==> config.mk <==
export PLATFORM = asap7
export DESIGN_NAME = count_capture_unit
export DESIGN_NICKNAME = d
export VERILOG_FILES = /design/src/rtl/count_capture_pkg.sv /design/src/rtl/count_capture_unit_fifo.sv /design/src/rtl/count_capture_unit.sv
export SDC_FILE = /design/constraint.sdc
export NUM_CORES = 1
export LEC_CHECK = 0
export BUFFER_PORTS_ARGS = -buffer_cell BUFx2_ASAP7_75t_R
export CELL_PAD_IN_SITES_DETAIL_PLACEMENT = 1
export CELL_PAD_IN_SITES_GLOBAL_PLACEMENT = 1
export CORE_MARGIN = 1
export CORE_UTILIZATION = 52
export CORNER = TC
export DETAILED_ROUTE_END_ITERATION = 8
export PLACE_DENSITY_LB_ADDON = 0.1
export SLEW_MARGIN = 10
export SYNTH_ARGS = -nofsm -noshare
export SYNTH_HDL_FRONTEND = slang
export SYNTH_SLANG_ARGS = --single-unit
==> constraint.sdc <==
# times in ps, capacitances in fF
create_clock -name clock -period 580 [get_ports clock]
set_clock_uncertainty 15 [all_clocks]
set_input_delay 29 -clock clock [delete_from_list [all_inputs] [get_ports clock]]
set_output_delay 29 -clock clock [all_outputs]
set_load 1 [all_outputs]
==> src/rtl/count_capture_pkg.sv <==
// Shared types and defaults for the count capture unit.
package count_capture_pkg;

  localparam int unsigned CNT_W_DEFAULT = 16;

  typedef enum logic [1:0] {
    IDLE  = 2'd0,
    ARMED = 2'd1,
    FIRED = 2'd2
  } cmp_state_t;

endpackage

==> src/rtl/count_capture_unit_fifo.sv <==
// Capture FIFO: registered storage, valid/ready pop, drops pushes when full.
module capture_fifo #(
  parameter int unsigned WIDTH = 16,
  parameter int unsigned DEPTH = 4
) (
  input  logic             clock,
  input  logic             resetN,
  input  logic             push,
  input  logic [WIDTH-1:0] push_data,
  input  logic             pop_ready,
  output logic             out_valid,
  output logic [WIDTH-1:0] out_data,
  output logic             drop_c
);

  localparam int unsigned AW = $clog2(DEPTH);

  logic [AW:0]      wr_ptr;
  logic [AW:0]      rd_ptr;
  logic [WIDTH-1:0] mem [DEPTH];
  logic             empty;
  logic             full;
  logic             pop;
  logic             wr_en;

  // Extra MSB on each pointer distinguishes full from empty.
  assign empty     = (wr_ptr == rd_ptr);
  assign full      = (wr_ptr[AW] != rd_ptr[AW]) && (wr_ptr[AW-1:0] == rd_ptr[AW-1:0]);
  assign pop       = !empty && pop_ready;
  assign wr_en     = push && (!full || pop);
  assign drop_c    = push && full && !pop;
  assign out_valid = !empty;
  assign out_data  = mem[rd_ptr[AW-1:0]];

  always_ff @(posedge clock or negedge resetN) begin
    if (!resetN) begin
      wr_ptr <= '0;
      rd_ptr <= '0;
      for (int i = 0; i < int'(DEPTH); i++) mem[i] <= '0;
    end else begin
      if (wr_en) begin
        mem[wr_ptr[AW-1:0]] <= push_data;
        wr_ptr              <= wr_ptr + (AW+1)'(1);
      end
      if (pop) rd_ptr <= rd_ptr + (AW+1)'(1);
    end
  end

endmodule

==> src/rtl/count_capture_unit.sv <==
// Counter consumer: compare match FSM, wrap detection and triggered count capture.
module count_capture_unit
  import count_capture_pkg::*;
#(
  parameter int unsigned FIFO_DEPTH = 4,
  parameter int unsigned CNT_W      = CNT_W_DEFAULT
) (
  input  logic             clock,
  input  logic             resetN,
  input  logic [CNT_W-1:0] count,
  input  logic [CNT_W-1:0] cmp_value,
  input  logic             cmp_periodic,
  input  logic             arm,
  input  logic             disarm,
  input  logic             trig_async,
  input  logic             out_ready,
  output logic             out_valid,
  output logic [CNT_W-1:0] out_data,
  output logic             match_pulse,
  output logic             wrap_pulse,
  output logic             armed,
  output logic             ovf,
  input  logic             ovf_clr
);

  cmp_state_t       state;
  cmp_state_t       state_next;
  logic             match_next;
  logic             wrap_next;
  logic [CNT_W-1:0] prev_count;
  logic             sync1;
  logic             sync2;
  logic             sync3;
  logic [2:0]       fill;
  logic             push_q;
  logic             drop_c;

  // Compare FSM state register.
  always_ff @(posedge clock or negedge resetN) begin
    if (!resetN) state <= IDLE;
    else         state <= state_next;
  end

  // Next state; disarm overrides arm and match.
  always_comb begin
    state_next = state;
    case (state)
      IDLE:    if (arm) state_next = ARMED;
      ARMED:   if (count == cmp_value) state_next = FIRED;
      FIRED:   state_next = cmp_periodic ? ARMED : IDLE;
      default: state_next = IDLE;
    endcase
    if (disarm) state_next = IDLE;
  end

  // Output decode ahead of the output register.
  always_comb begin
    match_next = 1'b0;
    wrap_next  = 1'b0;
    if ((state == ARMED) && !disarm && (count == cmp_value)) match_next = 1'b1;
    if ((prev_count == '1) && (count == '0)) wrap_next = 1'b1;
  end

  always_ff @(posedge clock or negedge resetN) begin
    if (!resetN) begin
      match_pulse <= 1'b0;
      wrap_pulse  <= 1'b0;
      armed       <= 1'b0;
      ovf         <= 1'b0;
      prev_count  <= '0;
    end else begin
      match_pulse <= match_next;
      wrap_pulse  <= wrap_next;
      armed       <= (state_next == ARMED);
      prev_count  <= count;
      if (drop_c)       ovf <= 1'b1;
      else if (ovf_clr) ovf <= 1'b0;
    end
  end

  // Two-flop synchroniser plus edge-detect flop. fill gates edges until the
  // chain holds real samples, so a trigger already high at reset release is ignored.
  always_ff @(posedge clock or negedge resetN) begin
    if (!resetN) begin
      sync1  <= 1'b0;
      sync2  <= 1'b0;
      sync3  <= 1'b0;
      fill   <= '0;
      push_q <= 1'b0;
    end else begin
      sync1  <= trig_async;
      sync2  <= sync1;
      sync3  <= sync2;
      fill   <= {fill[1:0], 1'b1};
      push_q <= sync2 && !sync3 && fill[2];
    end
  end

  capture_fifo #(
    .WIDTH (CNT_W),
    .DEPTH (FIFO_DEPTH)
  ) u_fifo (
    .clock     (clock),
    .resetN    (resetN),
    .push      (push_q),
    .push_data (count),
    .pop_ready (out_ready),
    .out_valid (out_valid),
    .out_data  (out_data),
    .drop_c    (drop_c)
  );

endmodule
==> asap7_excerpts/config.mk <==
# Excerpt of asap7/config.mk
# The design's config.mk overrides what is set with ?=.
export DONT_USE_CELLS          = *x1p*_ASAP7* *xp*_ASAP7*
export DONT_USE_CELLS          += SDF* ICG*
export PLACE_DENSITY ?= 0.60
export MIN_ROUTING_LAYER       ?= M2
export MIN_CLK_ROUTING_LAYER   ?= M4
export MAX_ROUTING_LAYER       ?= M7
==> asap7_excerpts/tech.lef <==
# Excerpt of asap7/lef/asap7_tech_1x_201209.lef
LAYER M1
  TYPE ROUTING ;
  DIRECTION VERTICAL ;
  PITCH 0.036 ;
  WIDTH 0.018 ;
END M1
LAYER M2
  TYPE ROUTING ;
  DIRECTION HORIZONTAL ;
  WIDTH 0.018 ;
  PITCH 0.045 0.036 ;
END M2
LAYER M3
  TYPE ROUTING ;
  DIRECTION VERTICAL ;
  PITCH 0.036 ;
  WIDTH 0.018 ;
END M3
LAYER M4
  TYPE ROUTING ;
  DIRECTION HORIZONTAL ;
  PITCH 0.048 ;
  WIDTH 0.024 ;
END M4
LAYER M5
  TYPE ROUTING ;
  DIRECTION VERTICAL ;
  PITCH 0.048 ;
  WIDTH 0.024 ;
END M5
LAYER M6
  TYPE ROUTING ;
  DIRECTION HORIZONTAL ;
  PITCH 0.064 ;
  WIDTH 0.032 ;
END M6
LAYER M7
  TYPE ROUTING ;
  DIRECTION VERTICAL ;
  PITCH 0.064 ;
  WIDTH 0.032 ;
  TYPE ROUTING ;
  DIRECTION VERTICAL ;
END M7
# Excerpt of asap7/lef/asap7sc7p5t_28_R_1x_220121a.lef
SITE asap7sc7p5t
  CLASS CORE ;
  SIZE 0.054 BY 0.270 ;
END asap7sc7p5t
==> asap7_excerpts/setRC.tcl <==
# Excerpt of asap7/setRC.tcl
# Resistance in kohm and capacitance in fF, per um of wire. Final timing uses extracted values instead.
set_layer_rc -layer M2 -resistance 4.62311E-02 -capacitance 1.84542E-01
set_layer_rc -layer M3 -resistance 3.63251E-02 -capacitance 1.53955E-01
set_layer_rc -layer M4 -resistance 2.03083E-02 -capacitance 1.89434E-01
set_layer_rc -layer M5 -resistance 1.93005E-02 -capacitance 1.71593E-01
set_layer_rc -layer M6 -resistance 1.18619E-02 -capacitance 1.76146E-01
set_layer_rc -layer M7 -resistance 1.25311E-02 -capacitance 1.47030E-01
set_wire_rc -signal -resistance 3.23151E-02 -capacitance 1.73323E-01
set_wire_rc -clock -resistance 5.13971E-02 -capacitance 1.44549E-01
==> asap7_excerpts/cells.lib <==
/* An excerpt, not the whole library; the values are those that the flow read. Cells: for some kinds
   of gate, the type with the most instances after synthesis (run 1). Some cells of the worst setup
   path after layout (run 1) are included. Some of that path's arcs have their delay table, with
   only the index points near the path's slews and loads. All files have the units and conditions of
   the first. Other cells, attributes and tables are omitted. */
/* asap7/lib/NLDM/asap7sc7p5t_AO_RVT_TT_nldm_211120.lib.gz */
library (asap7sc7p5t_AO_RVT_TT_nldm_211120) {
  delay_model : table_lookup;
  capacitive_load_unit (1,ff);
  leakage_power_unit : "1pW";
  time_unit : "1ps";
  voltage_unit : "1V";
  input_threshold_pct_fall : 50;
  input_threshold_pct_rise : 50;
  nom_temperature : 25;
  nom_voltage : 0.7;
  output_threshold_pct_fall : 50;
  output_threshold_pct_rise : 50;
  slew_lower_threshold_pct_fall : 10;
  slew_lower_threshold_pct_rise : 10;
  slew_upper_threshold_pct_fall : 90;
  slew_upper_threshold_pct_rise : 90;
  operating_conditions (PVT_0P7V_25C) {
    process : 1;
    temperature : 25;
    voltage : 0.7;
  }
  lu_table_template (delay_template_7x7_x1) {
    variable_1 : input_net_transition;
    variable_2 : total_output_net_capacitance;
  }
  cell (AO21x1_ASAP7_75t_R) {
    area : 0.08748;
    leakage_power () {
      value : 121.333;
    }
    pin (Y) {
      direction : output;
      function : "(A1 * A2) + (B)";
      timing () {
        related_pin : "A2";
        timing_sense : positive_unate;
        timing_type : combinational;
        cell_rise (delay_template_7x7_x1) {
          index_1 ("10, 20, 40, 80");
          index_2 ("0.72, 1.44");
          values ( \
            "18.3292, 21.6238", \
            "21.2231, 24.5057", \
            "25.2341, 28.6033", \
            "30.7877, 34.2057" \
          );
        }
      }
    }
    pin (A1) {
      direction : input;
      capacitance : 0.556025;
    }
    pin (A2) {
      direction : input;
      capacitance : 0.57002;
    }
    pin (B) {
      direction : input;
      capacitance : 0.570737;
    }
  }
}
/* asap7/lib/NLDM/asap7sc7p5t_INVBUF_RVT_TT_nldm_220122.lib.gz */
library (asap7sc7p5t_INVBUF_RVT_TT_nldm_211120) {
  lu_table_template (delay_template_7x7_x1) {
    variable_1 : input_net_transition;
    variable_2 : total_output_net_capacitance;
  }
  cell (BUFx2_ASAP7_75t_R) {
    area : 0.0729;
    pin (Y) {
      direction : output;
      function : "A";
      timing () {
        related_pin : "A";
        timing_sense : positive_unate;
        timing_type : combinational;
        cell_rise (delay_template_7x7_x1) {
          index_1 ("10, 20");
          index_2 ("1.44, 2.88, 5.76");
          values ( \
            "18.9382, 22.2233, 28.3809", \
            "22.2077, 25.515, 31.5351" \
          );
        }
      }
    }
    pin (A) {
      direction : input;
      capacitance : 0.534279;
    }
  }
  cell (BUFx3_ASAP7_75t_R) {
    area : 0.08748;
    pin (Y) {
      direction : output;
      function : "A";
      timing () {
        related_pin : "A";
        timing_sense : positive_unate;
        timing_type : combinational;
        cell_rise (delay_template_7x7_x1) {
          index_1 ("10, 20, 40");
          index_2 ("23.04, 46.08, 92.16");
          values ( \
            "46.9681, 77.5072, 138.462", \
            "50.1283, 80.6707, 141.619", \
            "55.5787, 85.9752, 146.954" \
          );
        }
        cell_fall (delay_template_7x7_x1) {
          index_1 ("80, 160, 320");
          index_2 ("5.76, 11.52, 23.04");
          values ( \
            "43.3931, 50.3196, 63.009", \
            "55.7983, 62.9923, 75.8811", \
            "72.6856, 80.5673, 93.6845" \
          );
        }
      }
    }
    pin (A) {
      direction : input;
      capacitance : 0.62959;
    }
  }
  cell (INVx1_ASAP7_75t_R) {
    area : 0.04374;
    pin (Y) {
      direction : output;
      function : "!A";
      timing () {
        related_pin : "A";
        timing_sense : negative_unate;
        timing_type : combinational;
        cell_fall (delay_template_7x7_x1) {
          index_1 ("80, 160");
          index_2 ("2.88, 5.76, 11.52");
          values ( \
            "33.1966, 47.1425, 68.0362", \
            "44.3655, 63.7283, 92.1292" \
          );
        }
      }
    }
    pin (A) {
      direction : input;
      capacitance : 0.619928;
    }
  }
}
/* asap7/lib/NLDM/asap7sc7p5t_OA_RVT_TT_nldm_211120.lib.gz */
library (asap7sc7p5t_OA_RVT_TT_nldm_211120) {
  lu_table_template (delay_template_7x7_x1) {
    variable_1 : input_net_transition;
    variable_2 : total_output_net_capacitance;
  }
  cell (OAI21x1_ASAP7_75t_R) {
    area : 0.11664;
    pin (Y) {
      direction : output;
      function : "(!A1 * !A2) + (!B)";
      timing () {
        related_pin : "A2";
        timing_sense : negative_unate;
        timing_type : combinational;
        cell_rise (delay_template_7x7_x1) {
          index_1 ("20, 40, 80");
          index_2 ("0.72, 1.44");
          values ( \
            "14.1583, 17.2087", \
            "17.7709, 21.4119", \
            "22.9054, 27.3503" \
          );
        }
      }
    }
    pin (A1) {
      direction : input;
      capacitance : 1.1124;
    }
    pin (A2) {
      direction : input;
      capacitance : 0.952497;
    }
    pin (B) {
      direction : input;
      capacitance : 1.25069;
    }
  }
}
/* asap7/lib/NLDM/asap7sc7p5t_SEQ_RVT_TT_nldm_220123.lib */
library (asap7sc7p5t_SEQ_RVT_TT_nldm_220123) {
  lu_table_template (delay_template_7x7) {
    variable_1 : input_net_transition;
    variable_2 : total_output_net_capacitance;
  }
  cell (DFFASRHQNx1_ASAP7_75t_R) {
    area : 0.37908;
    leakage_power () {
      value : 288.555;
    }
    pin (QN) {
      direction : output;
      function : "IQN";
      timing () {
        related_pin : "CLK";
        timing_sense : non_unate;
        timing_type : rising_edge;
        cell_rise (delay_template_7x7) {
          index_1 ("10, 20, 40, 80");
          index_2 ("1.44, 2.88, 5.76");
          values ( \
            "58.1956, 66.7304, 80.8384", \
            "61.5683, 70.0939, 84.197", \
            "67.1315, 75.668, 89.7751", \
            "75.034, 83.5705, 97.6775" \
          );
        }
      }
    }
    pin (CLK) {
      direction : input;
      capacitance : 0.462899;
    }
    pin (D) {
      direction : input;
      capacitance : 0.561679;
    }
    pin (RESETN) {
      direction : input;
      capacitance : 0.73979;
    }
    pin (SETN) {
      direction : input;
      capacitance : 1.07945;
    }
    ff (IQN,IQNN) {
      clear : "!SETN";
      clocked_on : "CLK";
      next_state : "!D";
      preset : "!RESETN";
    }
  }
}
/* asap7/lib/NLDM/asap7sc7p5t_SIMPLE_RVT_TT_nldm_211120.lib.gz */
library (asap7sc7p5t_SIMPLE_RVT_TT_nldm_211120) {
  cell (NAND2x1_ASAP7_75t_R) {
    area : 0.08748;
    leakage_power () {
      value : 91.2355;
    }
    pin (Y) {
      direction : output;
      function : "(!A) + (!B)";
    }
    pin (A) {
      direction : input;
      capacitance : 0.990183;
    }
    pin (B) {
      direction : input;
      capacitance : 0.990331;
    }
  }
}
# Word level (Yosys, flattened, before mapping)
# Cells that the tools add are included.
[word_totals]
word_cells = 67
out_inout_bits = 21
in_bits = 40
regBits = 99
[classes]
reduce_logical = 20
muxes = 15
order_cmp = 3
add_sub_neg = 2
n_bitwise = 2
n_eq_ne = 8
[ops]
columns = ["operator", "count"]
rows = [
  ["bitwise mux 64 bit", 1],
  ["2-to-1 mux 16 bit", 3],
  ["binary-select mux 16 bit (select 2 bit)", 1],
  ["demux 16 bit (select 2 bit)", 1],
  ["== test 16 bit", 1],
  ["== test 16 bit, second input constant", 1],
  ["zero test 16 bit", 1],
  ["logical AND 1 bit", 11],
  ["adder 3 x 1 -> 3 bit, second input constant", 2],
  [">= comparator 3 bit, second input constant", 2],
  ["2-to-1 mux 2 bit", 3],
  ["NOT 2 -> 3 bit", 2],
  ["case mux 2 bit (3 select lines)", 1],
  ["zero test 1 bit", 5],
  ["2-to-1 mux 1 bit", 5],
  ["== test 2 x 1 -> 1 bit, second input constant", 2],
  ["== test 3 bit", 1],
  ["less-than comparator 3 x 1 -> 1 bit, second input constant", 1],
  ["== test 2 bit", 1],
  ["== test 2 bit, second input constant", 1],
  ["zero test 2 bit", 1],
  ["nonzero test 2 bit", 1],
  ["logical OR 1 bit", 1],
  ["!= test 1 bit", 1],
]

# Logic depth before layout (Yosys ltp)
# Gate-level depths: netlist (run 1).
[logic_depth]
ltp_word = 6
depth_mapped = 8
depth_no_buf = 5

# Hierarchy
# From an unflattened synthesis (run 1), not the netlist that was laid out.
[hier_totals]
cells_unflattened = 472
area_unflattened_um2 = 71.529
[modules_own_cells]
columns = ["module", "area_each_um2", "seq_area_each_um2", "instances", "cells_each"]
rows = [
  ["capture_fifo", 55.871, 26.536, 1, 393],
  ["count_capture_unit", 15.659, 10.235, 1, 79],
]

# Worst setup path before layout (run 1)
# Ideal clock, no wire load.
[synth_timing]
path_type = "register to register"
from = "reg u_fifo.wr_ptr[1]"
to = "reg u_fifo.mem[18] (netlist name)"
arrival_ps = 268.3
period_less_slack_ps = 302.1
required_time_ps = 546.2
slack_ps = 277.9
path_stages_with_launch = 9
cell_sequence = "DFFASRHQNx1 > BUFx6f > XNOR2x1 > AND4x1 > BUFx6f > OR4x2 > BUFx6f > NAND2x1 > OA21x2"
[synth_between]
elab_chain_cells = 6
[synth_lines]
columns = ["item", "line_no", "text"]
rows = [
  ["from (decl)", "count_capture_unit_fifo.sv:18", "logic [AW:0] wr_ptr;"],
  ["from (signal assigned)", "count_capture_unit_fifo.sv:43", "wr_ptr <= wr_ptr + (AW+1)'(1);"],
  ["NOT 2 -> 3 bit (implied by the code)", "count_capture_unit_fifo.sv:42", "mem[wr_ptr[AW-1:0]] <= push_data;"],
  [">= comparator 3 bit (implied by the code) or less-than comparator 3 x 1 -> 1 bit (tied branches)", "count_capture_unit_fifo.sv:42", ""],
  ["logical AND 1 bit (implied by the code)", "count_capture_unit_fifo.sv:42", ""],
  ["2-to-1 mux 16 bit (implied by the code)", "count_capture_unit_fifo.sv:42", ""],
  ["demux 16 bit (select 2 bit)", "count_capture_unit_fifo.sv:42", ""],
  ["bitwise mux 64 bit", "count_capture_unit_fifo.sv:42", ""],
  ["to (signal, indexed assignment)", "count_capture_unit_fifo.sv:42", ""],
  ["to (decl)", "count_capture_unit_fifo.sv:20", "logic [WIDTH-1:0] mem [DEPTH];"],
]
# Parallel ways exist; a longest one is shown, timed or not.
# A chain may end at the register's enable or synchronous reset.

# Final worst setup path (run 1)
[layout_timing]
from = "reg u_fifo.rd_ptr[1]"
to = "out out_data[7]"
[layout_between]
elab_chain_cells = 4
[layout_lines]
columns = ["item", "line_no", "text"]
rows = [
  ["from (decl)", "count_capture_unit_fifo.sv:19", "logic [AW:0] rd_ptr;"],
  ["from (signal assigned)", "count_capture_unit_fifo.sv:45", "if (pop) rd_ptr <= rd_ptr + (AW+1)'(1);"],
  ["NOT 2 -> 3 bit (implied by the code)", "count_capture_unit_fifo.sv:33", "assign out_data = mem[rd_ptr[AW-1:0]];"],
  ["binary-select mux 16 bit (select 2 bit)", "count_capture_unit_fifo.sv:33", ""],
  ["2-to-1 mux 16 bit (implied by the code) (2 in a row)", "count_capture_unit_fifo.sv:33", ""],
  ["to (decl)", "count_capture_unit.sv:18", "output logic [CNT_W-1:0] out_data,"],
]
# Every way passes these cells. The select of a mux whose other input is x is not followed.

# Cells and area after synthesis (run 1), for the excerpt's cell types
[synth_cell_usage]
columns = ["lib_cell", "count", "total_area_um2"]
rows = [
  ["DFFASRHQNx1", 97, 36.771],
  ["NAND2x1", 49, 4.287],
  ["AO21x1", 48, 4.199],
  ["INVx1", 33, 1.443],
  ["OAI21x1", 32, 3.732],
  ["BUFx2", 16, 1.166],
  ["BUFx3", 3, 0.262],
  ["other types (22)", 148, 16.607],
  ["total", 426, 68.468],
]

# Cell delays on the worst setup path of the routed design (run 1)
# Extracted parasitics: loads include the wires, and delays are computed at the effective capacitance, not at the whole load.
[layout_launch]
path_type = "register to output"
launch_clock_arrival_ps = 66.8
[layout_path_arcs]
columns = ["lib_cell", "arc", "edges", "wire_delay_in_ps", "input_slew_ps", "output_load_fF", "cell_delay_ps"]
rows = [
  ["DFFASRHQNx1", "CLK -> QN", "rise -> rise", 0.0, 29.0, 2.85, 72.2],
  ["BUFx3", "A -> Y", "rise -> rise", 0.3, 39.6, 39.22, 69.4],
  ["INVx1", "A -> Y", "rise -> fall", 3.4, 131.9, 7.83, 66.4],
  ["BUFx3", "A -> Y", "fall -> fall", 0.6, 84.8, 15.45, 53.5],
  ["OAI21x1", "A2 -> Y", "fall -> rise", 5.2, 46.7, 0.87, 19.4],
  ["AO21x1", "A2 -> Y", "rise -> rise", 0.1, 21.8, 1.22, 23.8],
  ["BUFx2", "A -> Y", "rise -> rise", 0.2, 16.0, 1.32, 20.6],
]
[layout_path_end]
arrival_ps = 402.0
required_time_ps = 536.0
slack_ps = 134.0

==> flow_metrics.py, run 1 <==
metrics = {
    "cts": {
        "cts_hold_buffers": 67,
        "tritoncts.num_buffers": 9,
        "cts-htree-levels": 3,
        "clk_pin_slew_ps": 29,
        "cts_tree": "built",
        "post-cts-setup-buffer-count": 0,
        "cts.path.max_buffers": 2,
        "postCtsResizedCells": 0,
        "clock_tree.root_cell": "BUFx4_ASAP7_75t_R",
        "clock_latency_ps": 67,
        "clock_sink_count": 97,
    },
    "grt": {
        "groute.layer.m2.usage_pct": 24.2,
        "grt_pass1_wl_um": 2470,
        "grt.overflow.total": 0,
        "grt-busiest-layer": "M2",
        "first_global_vias": 4728,
        "use_m3_pct": 24.0,
        "use_m4_pct": 2.78,
        "grt_start_max_net_pins": 52,
        "globalRouteTotalUtil_pct": 11.1,
    },
    "timing": {
        "finalCriticalPeriod_ps": 446,
        "relSlewSlack_pct": 27.8,
        "final_hold_viol_count": 0,
        "final_max_slew_viol_count": 0,
        "layout_setup_ws_ps": 134,
        "fin_tns_setup_ps": 0,
        "setup_viol": 0,
        "rsz_0062_raised_after_global_routing": "no",
        "min_period_over_period_pct": 76.9,
        "achievable-frequency_ghz": 2.24,
        "worst_slew_pin_slew_ps": 231,
    },
    "synthesis": {
        "synth.cell_area_um2": 68.5,
        "yosys-top-cells-count": "DFFASRHQNx1_ASAP7_75t_R (97), NAND2x1_ASAP7_75t_R (49), AO21x1_ASAP7_75t_R (48), INVx1_ASAP7_75t_R (33), NOR2x1_ASAP7_75t_R (33)",
        "synthesized_area_per_cell_um2": 0.161,
        "synth.top_cell.area_share_pct": 53.7,
        "synthCells": 426,
        "synthDistinctLibCells": 29,
        "yosysTopAreaCell": "DFFASRHQNx1_ASAP7_75t_R",
        "yosys_most_used_dff": "DFFASRHQNx1_ASAP7_75t_R",
        "most_used_standard_cell_by_instance_count_after_synthesis": "DFFASRHQNx1_ASAP7_75t_R",
        "ys_top_cells_by_area": "DFFASRHQNx1_ASAP7_75t_R (54%), NAND2x1_ASAP7_75t_R (6.3%), AO21x1_ASAP7_75t_R (6.1%)",
        "share_of_flip_flops_with_an_asynchronous_set_or_reset_pct": 100,
        "ys.warnings.count": 1,
        "postSynthRegisterBits": 97,
        "yosysSeqAreaShare_pct": 53.7,
    },
    "routing": {
        "detailroute.via_count": 4901,
        "drt-pass1-iter-count": 4,
        "ant_nets": 0,
        "m4_wirelength_um": 181,
        "m3RoutedLength_um": 809,
        "routed_wirelength_normalized_by_instance_count_um": 2.13,
        "wl_um": 1560,
        "drc": 0,
        "route.detailed.vias_per_inst": 6.70,
        "route.layer.m2.wl_um": 522,
        "drt_first_iter_violations": 122,
    },
    "placed_design": {
        "gp_congestion": 0.517,
        "hpwl_um": 969,
        "dpl_cell_area_um2": 77.8,
        "place_worst_setup_slack_ps": 170,
        "portBuffers": 60,
        "placedCellCount": 648,
    },
    "die": {
        "die_x_um": 13.5,
        "die-area_um2": 182,
        "floorplan.initialDensity_pct": 52.7,
        "die_h_um": 13.5,
        "rows": 42,
        "design.core.area_um2": 130,
        "boundaryPins": 61,
    },
    "final_layout": {
        "stdcell_area_um2": 84.1,
        "area_added_between_synthesis_and_finish_pct": 22.9,
        "antenna-diode-count": 0,
        "drive_above_1_share_pct": 35.1,
        "filler_cell_count": 965,
        "layout_cells_excl_fill": 731,
        "finalNetCount": 682,
    },
    "power": {
        "power.ir.vdd_worst_mv": 4.24,
        "power_per_unit_of_standard_cell_area_nw_per_um2": 10200,
        "static-leakage-power_nw": 50.5,
    },
    "status": {
        "outcome": "finished, final reports clean",
    },
    "critical_path": {
        "critPathMaxFanout": 48,
        "setup.worst_path.end_class": "primary output",
        "cp_data_required_time_ps": 536,
        "criticalPathCategory": "reg -> out",
        "critical_path.startpoint_type": "register",
        "critical_path_arrival_ps": 402,
    },
    "worst_hold_path": {
        "holdCritPathClass": "in -> reg",
    },
    "flow_run": {
        "maxCapViolations": 0,
    },
}
-- sequential cells by signal, indices dropped and copies added, names as in the netlist --
| register | count |
|---|---|
| sync3 | 1 |
| prev_count | 16 |
| push_q | 1 |
| u_fifo.mem | 64 |
| match_pulse | 1 |
| state | 1 |
| u_fifo.wr_ptr | 3 |
| wrap_pulse | 1 |
| fill | 3 |
| sync2 | 1 |
| ovf | 1 |
| sync1 | 1 |
| u_fifo.rd_ptr | 3 |
-- metal layers --
metal	vias up	share of wire (%)
M7	-	0
M3	330	52
M4	41	12
M1	1737	-
M5	0	2.8
M2	2793	34
M6	0	0
-- path summary, 6_finish.rpt --
path | startpoint | endpoint | slack [ps] | cells after the start
max in group asynchronous | resetN | u_fifo.mem[63]$_DFFE_PN0P_ | 445 | 5
setup reg to reg | u_fifo.rd_ptr[0]$_DFFE_PN0P_ | u_fifo.mem[38]$_DFFE_PN0P_ | 154 | 7
setup / recovery | u_fifo.rd_ptr[1]$_DFFE_PN0P_ | out_data[7] | 134 | 6
hold reg to reg | fill[1]$_DFF_PN0_ | fill[2]$_DFF_PN0_ | 31 | 1
min in group asynchronous | resetN | u_fifo.mem[44]$_DFFE_PN0P_ | 16 | 5
hold / removal | arm | state[0]$_DFF_PN0_ | 4 | 4
-- report_power, final --
part | switching [mW] | internal (mW) | leakage, nW
clock network | 0.0697 | 0.0335 | 1.69
registers | 0.0657 | 0.293 | 17.1
logic | 0.181 | 0.215 | 31.7
-- metrics by stage --
stage	power (mW)	utilization [%]	hold slack (ps)
2_1_floorplan	0.676	-	-7.16
5_1_grt	0.892	64.8	1.67
3_5_place_dp	0.751	59.9	19.5
6_report	0.858	64.8	4.33
3_3_place_gp	0.743	59.9	19.4
4_1_cts	0.860	64.8	2.66
-- worst max-delay path, cell delays in order (launching register included) --
cell	delay, ps
DFFASRHQNx1_ASAP7_75t_R	72
BUFx3_ASAP7_75t_R	69
INVx1_ASAP7_75t_R	66
BUFx3_ASAP7_75t_R	53
OAI21x1_ASAP7_75t_R	19
AO21x1_ASAP7_75t_R	24
BUFx2_ASAP7_75t_R	21
-- cells by family (layout without fill, tap and decap cells) --
family                    count (synthesis)  in the layout  synth area share, %
buffers and inverters                    58            182                 5.47
AOI/OAI and AO/OA                       117            117                 17.5
and+or+nand+nor                         129            129                 17.6
xor gates and xnor gates                 24             24                 5.66
other                                     1             98               0.0639
DFF                                      97             97                 53.7
-- cell usage in the layout, fill, tap and decap left out --
master / instances
AND2x2_ASAP7_75t_R: 3
AND3x1_ASAP7_75t_R: 3
AND4x1_ASAP7_75t_R: 1
AO21x1_ASAP7_75t_R: 48
AO22x1_ASAP7_75t_R: 1
AO32x1_ASAP7_75t_R: 1
AOI21x1_ASAP7_75t_R: 1
BUFx2_ASAP7_75t_R: 126
BUFx3_ASAP7_75t_R: 7
BUFx4_ASAP7_75t_R: 9
DFFASRHQNx1_ASAP7_75t_R: 97
INVx1_ASAP7_75t_R: 33
INVx3_ASAP7_75t_R: 4
INVx4_ASAP7_75t_R: 3
NAND2x1_ASAP7_75t_R: 49
NAND3x1_ASAP7_75t_R: 1
NOR2x1_ASAP7_75t_R: 33
NOR3x1_ASAP7_75t_R: 2
NOR3x2_ASAP7_75t_R: 1
OA211x2_ASAP7_75t_R: 16
OA21x2_ASAP7_75t_R: 18
OAI21x1_ASAP7_75t_R: 32
OR2x2_ASAP7_75t_R: 17
OR3x1_ASAP7_75t_R: 4
OR4x1_ASAP7_75t_R: 9
OR4x2_ASAP7_75t_R: 1
OR5x1_ASAP7_75t_R: 5
TIEHIx1_ASAP7_75t_R: 98
XNOR2x1_ASAP7_75t_R: 2
XNOR2x2_ASAP7_75t_R: 4
XOR2x2_ASAP7_75t_R: 18
-- final cells by class --
cell class	count	area, um2	share of cell area [%]
timing repair buffer	133	9.80	11.6
tap	84	2.45	2.91
multi-input combinational	270	27.9	33.2
clock inverter	7	0.554	0.659
sequential	97	36.8	43.7
clock buffer	9	0.919	1.09
inverter	33	1.44	1.72
tie	98	4.29	5.10
No activity file was read; power rests on OpenSTA's default activity.
==> inputs of run 2 (changes only) <==
--- a/config.mk
+++ b/config.mk
@@ -9,7 +9,7 @@
 export CELL_PAD_IN_SITES_DETAIL_PLACEMENT = 1
 export CELL_PAD_IN_SITES_GLOBAL_PLACEMENT = 1
 export CORE_MARGIN = 1
-export CORE_UTILIZATION = 52
+export CORE_UTILIZATION = 48
 export CORNER = TC
 export DETAILED_ROUTE_END_ITERATION = 8
 export PLACE_DENSITY_LB_ADDON = 0.1
==> constraint.sdc (replaced) <==
# times in ps, capacitances in fF
create_clock -name clock -period 450 [get_ports clock]
set_clock_uncertainty 15 [all_clocks]
set_input_delay 22.5 -clock clock [delete_from_list [all_inputs] [get_ports clock]]
set_output_delay 22.5 -clock clock [all_outputs]
set_load 1 [all_outputs]
==> flow_metrics.py, run 2 (synthesis results as in run 1) <==
metrics = {
    "timing": {
        "final_hold_viol_count": 0,
        "final_max_slew_viol_count": 0,
        "timing.hold.ws_ps": 0.0866,
        "setup_viol": 0,
        "min_period_over_period_pct": 94.7,
        "finalCriticalPeriod_ps": 426,
        "achievable-frequency_ghz": 2.35,
        "relSlewSlack_pct": 29.2,
        "fin_tns_setup_ps": 0,
        "rsz_0062_raised_after_global_routing": "no",
        "worst_slew_pin_slew_ps": 226,
    },
    "status": {
        "outcome": "finished, final reports clean",
    },
    "critical_path": {
        "worst_path_largest_cell_delay_ps": 72,
        "cpMaxStageDelayCell": "BUFx3_ASAP7_75t_R",
        "critical_path.startpoint_type": "register",
        "critical_path_arrival_ps": 388,
        "worstPathCellList": "BUFx3, INVx2, BUFx3, OAI21x1, AO21x1, BUFx2",
        "setup.worst_path.end_class": "primary output",
        "path_common_cell": "BUFx3_ASAP7_75t_R",
        "cp_data_required_time_ps": 413,
        "criticalPathCategory": "reg -> out",
        "critPathMaxFanout": 48,
    },
    "die": {
        "boundaryPins": 61,
        "design.core.area_um2": 138,
        "die_h_um": 13.9,
        "die-area_um2": 194,
        "rows": 43,
        "die_x_um": 13.9,
        "floorplan.initialDensity_pct": 49.6,
    },
    "routing": {
        "detailroute.via_count": 4786,
        "wl_um": 1500,
        "drt-pass1-iter-count": 3,
        "ant_nets": 0,
        "route.detailed.vias_per_inst": 6.50,
        "drt_first_iter_violations": 90,
        "drc": 0,
        "routed_wirelength_normalized_by_instance_count_um": 2.04,
    },
    "final_layout": {
        "area_taken_by_multi_input_logic_gates_um2": 27.9,
        "regMostFlops": "u_fifo.mem",
        "mostFrequentLayoutCell": "BUFx2_ASAP7_75t_R",
        "finalNetCount": 685,
        "filler_cell_count": 1004,
        "antenna-diode-count": 0,
        "reg_top3": "u_fifo.mem: 64 flops, prev_count: 16 flops",
        "area_added_between_synthesis_and_finish_pct": 24.0,
        "stdcell_area_um2": 84.9,
        "most-common-layout-cells": "BUFx2_ASAP7_75t_R (128), TIEHIx1_ASAP7_75t_R (98), DFFASRHQNx1_ASAP7_75t_R (97), NAND2x1_ASAP7_75t_R (49), AO21x1_ASAP7_75t_R (48)",
        "area.sequential_um2": 36.8,
        "flip_flop_count_of_the_largest_register_after_layout": 64,
        "drive_above_1_share_pct": 35.5,
    },
    "cts": {
        "clock_sink_count": 97,
        "cts.path.max_buffers": 2,
        "clk_pin_slew_ps": 29,
        "clock_tree.root_cell": "BUFx4_ASAP7_75t_R",
        "cts_tree": "built",
        "tritoncts.num_buffers": 9,
        "clock_latency_ps": 66,
        "cts-htree-levels": 3,
    },
    "worst_hold_path": {
        "holdCritPathClass": "in -> async",
    },
    "grt": {
        "grt_pass1_wl_um": 2400,
        "globalRouteTotalUtil_pct": 9.95,
        "grt.overflow.total": 0,
        "first_global_vias": 4601,
        "grt_start_max_net_pins": 98,
    },
    "flow_run": {
        "maxCapViolations": 0,
    },
    "power": {
        "power.ir.vdd_worst_mv": 6.61,
        "static-leakage-power_nw": 51.6,
        "power_per_unit_of_standard_cell_area_nw_per_um2": 13300,
    },
    "placed_design": {
        "dpl_cell_area_um2": 78.0,
        "hpwl_um": 927,
        "gp_congestion": 0.519,
        "portBuffers": 60,
    },
}
-- run 2: changes by cell type in the layout (fill, tap and decap cells not counted), sizes merged --
| cell | previous run | this run |
|---|---|---|
| INV | 40 | 36 |
| BUF | 142 | 149 |
-- run 2: worst max-delay path, delay by kind of cell, from the launching register on --
| kind | cells | cell delay, ps |
|---|---|---|
| flip-flops | 1 | 71 |
| AO/OA/AOI/OAI | 2 | 42 |
| buffers and inverters | 4 | 189 |
-- run 2: cell type report --
cell class	instances	share of cell area (%)
timing repair buffer	136	11.9
inverter	33	1.72
multi-input combinational	270	32.9
clock buffer	13	1.94
tap	86	2.95
clock inverter	3	0.292
tie	98	5.05
sequential	97	43.3
-- run 2: worst paths after layout --
kind	startpoint	to	slack [ps]	cells after the start
max in group asynchronous	resetN	sync2$_DFF_PN0_	344	5
min in group clock	count[14]	prev_count[14]$_DFF_PN0_	4	4
worst max register to register	u_fifo.wr_ptr[1]$_DFFE_PN0P_	u_fifo.mem[25]$_DFFE_PN0P_	66	5
worst min-delay path	resetN	u_fifo.mem[5]$_DFFE_PN0P_	0.09	5
worst max-delay path	u_fifo.rd_ptr[1]$_DFFE_PN0P_	out_data[15]	24	6
worst min register to register	fill[1]$_DFF_PN0_	fill[2]$_DFF_PN0_	31	1
-- run 2: through the flow --
step	power, mW	instances	setup WS [ps]	util, %
floorplan	0.871	523	148	-
global placement	0.957	651	79.5	56.5
detailed placement	0.966	651	73.2	56.5
CTS	1.13	734	26.9	61.5
global route	1.17	736	7.41	61.6
finish	1.13	736	24.0	61.6
-- run 2: per-layer routing --
metal / GRT usage [%] / part of all wire (%) / routed length (um) / up-vias
M7: 0 / 0 / 0 / -
M3: 19.5 / 49 / 737 / 248
M5: 3.15 / 2.6 / 39 / 0
M6: 0 / 0 / 0 / 0
M4: 2.77 / 9.3 / 139 / 38
M2: 23.5 / 39 / 584 / 2759
M1: - / - / - / 1741
-- run 2: power by group --
| group | internal [mW] | switching (mW) | leakage, nW | total [mW] |
|---|---|---|---|---|
| Combinational | 0.278 | 0.227 | 32.2 | 0.506 |
| Sequential | 0.379 | 0.0862 | 17.1 | 0.465 |
| Clock | 0.0708 | 0.0852 | 2.38 | 0.156 |
-- run 2: what timing repair did --
action	4_1_cts	5_1_grt
resized for setup	1	0
hold buffers	67	2
setup buffers	0	0
endpoints found under the setup margin	1	0
endpoints found under the hold margin	184	7
==> inputs of run 3 (changes only) <==
--- a/config.mk
+++ b/config.mk
@@ -5,11 +5,12 @@
 export SDC_FILE = /design/constraint.sdc
 export NUM_CORES = 1
 export LEC_CHECK = 0
+export ABC_AREA = 1
 export BUFFER_PORTS_ARGS = -buffer_cell BUFx2_ASAP7_75t_R
 export CELL_PAD_IN_SITES_DETAIL_PLACEMENT = 1
 export CELL_PAD_IN_SITES_GLOBAL_PLACEMENT = 1
 export CORE_MARGIN = 1
-export CORE_UTILIZATION = 48
+export CORE_UTILIZATION = 49
 export CORNER = TC
 export DETAILED_ROUTE_END_ITERATION = 8
 export PLACE_DENSITY_LB_ADDON = 0.1
==> flow_metrics.py, run 3 <==
metrics = {
    "timing": {
        "achievable-frequency_ghz": 2.44,
        "finalCriticalPeriod_ps": 410,
        "fin_tns_setup_ps": 0,
        "setup_viol": 0,
        "relSlewSlack_pct": 28.6,
        "final_hold_viol_count": 0,
        "final_max_slew_viol_count": 0,
        "rsz_0062_raised_after_global_routing": "no",
        "timing.hold.ws_ps": 5.79,
        "worst_slew_pin_slew_ps": 228,
        "min_period_over_period_pct": 91.0,
    },
    "synthesis": {
        "postSynthRegisterBits": 97,
        "yosysSeqAreaShare_pct": 46.1,
        "synth.cell_area_um2": 79.8,
        "synth.top_cell.area_share_pct": 46.1,
        "most_used_standard_cell_by_instance_count_after_synthesis": "NAND2x1_ASAP7_75t_R",
        "yosysTopAreaCell": "DFFASRHQNx1_ASAP7_75t_R",
        "synthesized_area_per_cell_um2": 0.152,
        "share_of_flip_flops_with_an_asynchronous_set_or_reset_pct": 100,
        "synthDistinctLibCells": 25,
        "yosys_most_used_dff": "DFFASRHQNx1_ASAP7_75t_R",
        "synthCells": 525,
        "yosys-top-cells-count": "NAND2x1_ASAP7_75t_R (109), DFFASRHQNx1_ASAP7_75t_R (97), AO21x1_ASAP7_75t_R (80), NAND3x1_ASAP7_75t_R (64), INVx1_ASAP7_75t_R (48)",
        "ys_top_cells_by_area": "DFFASRHQNx1_ASAP7_75t_R (46%), NAND3x1_ASAP7_75t_R (13%), NAND2x1_ASAP7_75t_R (12%)",
        "ys.warnings.count": 1,
    },
    "final_layout": {
        "antenna-diode-count": 0,
        "final_standard_cell_utilization_of_the_core_pct": 59.9,
        "layout_cells_excl_fill": 816,
        "mostFrequentLayoutCell": "BUFx2_ASAP7_75t_R",
        "area_taken_by_multi_input_logic_gates_um2": 36.8,
        "drive_above_1_share_pct": 24.2,
        "area_added_between_synthesis_and_finish_pct": 18.3,
        "most-common-layout-cells": "BUFx2_ASAP7_75t_R (127), NAND2x1_ASAP7_75t_R (109), TIEHIx1_ASAP7_75t_R (98), DFFASRHQNx1_ASAP7_75t_R (97), AO21x1_ASAP7_75t_R (80)",
        "finalNetCount": 761,
        "area.sequential_um2": 36.8,
        "regMostFlops": "u_fifo.mem",
        "reg_top3": "u_fifo.mem: 64 flops, prev_count: 16 flops",
        "flip_flop_count_of_the_largest_register_after_layout": 64,
        "filler_cell_count": 1169,
    },
    "grt": {
        "grt.overflow.total": 0,
        "grt_start_max_net_pins": 71,
        "first_global_vias": 5216,
        "globalRouteTotalUtil_pct": 10.4,
        "grt_pass1_wl_um": 2770,
    },
    "die": {
        "die-area_um2": 218,
        "rows": 46,
        "boundaryPins": 61,
        "design.core.area_um2": 158,
        "die_x_um": 14.8,
        "die_h_um": 14.8,
        "floorplan.initialDensity_pct": 50.6,
    },
    "flow_run": {
        "maxCapViolations": 0,
    },
    "critical_path": {
        "critical_path_arrival_ps": 372,
        "criticalPathCategory": "reg -> out",
        "cp_data_required_time_ps": 413,
        "setup.worst_path.end_class": "primary output",
        "critPathMaxFanout": 18,
        "critical_path.startpoint_type": "register",
    },
    "cts": {
        "cts.path.max_buffers": 2,
        "clock_latency_ps": 66,
        "tritoncts.num_buffers": 9,
        "postCtsResizedCells": 0,
        "clk_pin_slew_ps": 28,
        "cts_tree": "built",
        "clock_tree.root_cell": "BUFx4_ASAP7_75t_R",
        "clock_sink_count": 97,
        "cts-htree-levels": 3,
    },
    "worst_hold_path": {
        "holdCritPathClass": "in -> async",
    },
    "routing": {
        "m4_wirelength_um": 153,
        "route.detailed.vias_per_inst": 6.69,
        "drc": 0,
        "detailroute.via_count": 5463,
        "wl_um": 1780,
        "route.layer.m2.wl_um": 657,
        "drt-pass1-iter-count": 4,
        "routed_wirelength_normalized_by_instance_count_um": 2.18,
        "ant_nets": 0,
        "drt_first_iter_violations": 96,
        "m3RoutedLength_um": 923,
    },
    "power": {
        "power_per_unit_of_standard_cell_area_nw_per_um2": 12100,
        "power_spent_charging_and_discharging_nets_uw": 484,
        "seq_power_share_pct": 36.9,
        "power.share.combinational_pct": 50.8,
        "power.ir.vdd_worst_mv": 4.11,
        "swShare_pct": 42.3,
        "power_report.internal_total_uw": 661,
        "clockPowerShare_pct": 12.2,
        "static-leakage-power_nw": 54.7,
    },
    "placed_design": {
        "portBuffers": 60,
        "gp_congestion": 0.527,
        "placedCellCount": 735,
        "hpwl_um": 1090,
    },
    "status": {
        "outcome": "finished, final reports clean",
    },
}
-- run 3: cell types whose count changed in the layout (fill, tap and decap cells not counted), moves of 17 or more --
| cell | change |
|---|---|
| AO21x1_ASAP7_75t_R | +32 |
| AOI22x1_ASAP7_75t_R | +17 |
| NAND2x1_ASAP7_75t_R | +60 |
| NAND3x1_ASAP7_75t_R | +63 |
| NOR2x1_ASAP7_75t_R | -17 |
| OA21x2_ASAP7_75t_R | -18 |
| OAI21x1_ASAP7_75t_R | -29 |
| OR2x2_ASAP7_75t_R | -17 |
-- run 3: stage by stage --
stage | area (um2) | setup WS, ps | power [mW]
final | 94.4 | 40.4 | 1.14
after global routing | 94.4 | 20.9 | 1.19
after CTS | 94.4 | 38.3 | 1.15
after detailed placement | 87.9 | 109 | 1.00
after global placement | 87.9 | 113 | 0.991
after floorplan | 84.0 | 160 | 0.898
-- run 3: critical path, cell delays in order, from the launching register on --
cell                     delay, ps
DFFASRHQNx1_ASAP7_75t_R         68
BUFx3_ASAP7_75t_R               42
INVx1_ASAP7_75t_R               21
NOR2x1_ASAP7_75t_R              95
AOI22x1_ASAP7_75t_R             27
NAND2x1_ASAP7_75t_R             24
BUFx2_ASAP7_75t_R               23
-- run 3: final timing paths --
path,startpoint,end,cells after the start,slack [ps]
max,u_fifo.rd_ptr[0]$_DFFE_PN0P_,out_data[13],6,40
min,resetN,u_fifo.mem[5]$_DFFE_PN0P_,5,6
max reg2reg,u_fifo.rd_ptr[1]$_DFFE_PN0P_,u_fifo.mem[23]$_DFFE_PN0P_,6,84
min reg2reg,fill[0]$_DFF_PN0_,fill[1]$_DFF_PN0_,1,29
max in group asynchronous,resetN,u_fifo.mem[43]$_DFFE_PN0P_,5,320
min in group clock,cmp_periodic,state[0]$_DFF_PN0_,6,9
-- run 3: power by group through the flow --
stage	Sequential (mW)	Clock, mW	Combinational (mW)
2_1_floorplan	0.416	0	0.482
3_3_place_gp	0.428	0	0.563
3_5_place_dp	0.432	0	0.572
4_1_cts	0.423	0.140	0.584
5_1_grt	0.429	0.149	0.613
6_report	0.423	0.140	0.582
-- run 3: logic make-up after synthesis --
kind of cell	after synthesis	synth area share, %
buffers and inverters	95	7.64
DFF	97	46.1
AOI/OAI and AO/OA	103	12.8
and+or+nand+nor	206	28.8
xor gates and xnor gates	23	4.66
other	1	0.0548
-- run 3: layout make-up --
class / instances / share of cell area [%]
timing repair buffer: 135 / 10.8
tie: 98 / 4.54
clock buffer: 12 / 1.45
clock inverter: 2 / 0.170
sequential: 97 / 39.0
multi-input combinational: 332 / 39.0
inverter: 48 / 2.22
tap: 92 / 2.84
-- run 3: what timing repair did --
item,4_1_cts,5_1_grt
setup buffers,0,0
hold endpoints to repair,137,0
hold buffers,67,0
-- run 3: metal layers --
metal	vias to the layer above	share of wire, %	global-route usage (%)
M1	1979	-	-
M7	-	0	0
M5	2	2.3	2.80
M6	0	0	0
M4	37	8.6	2.56
M2	3161	37	23.3
M3	284	52	21.9
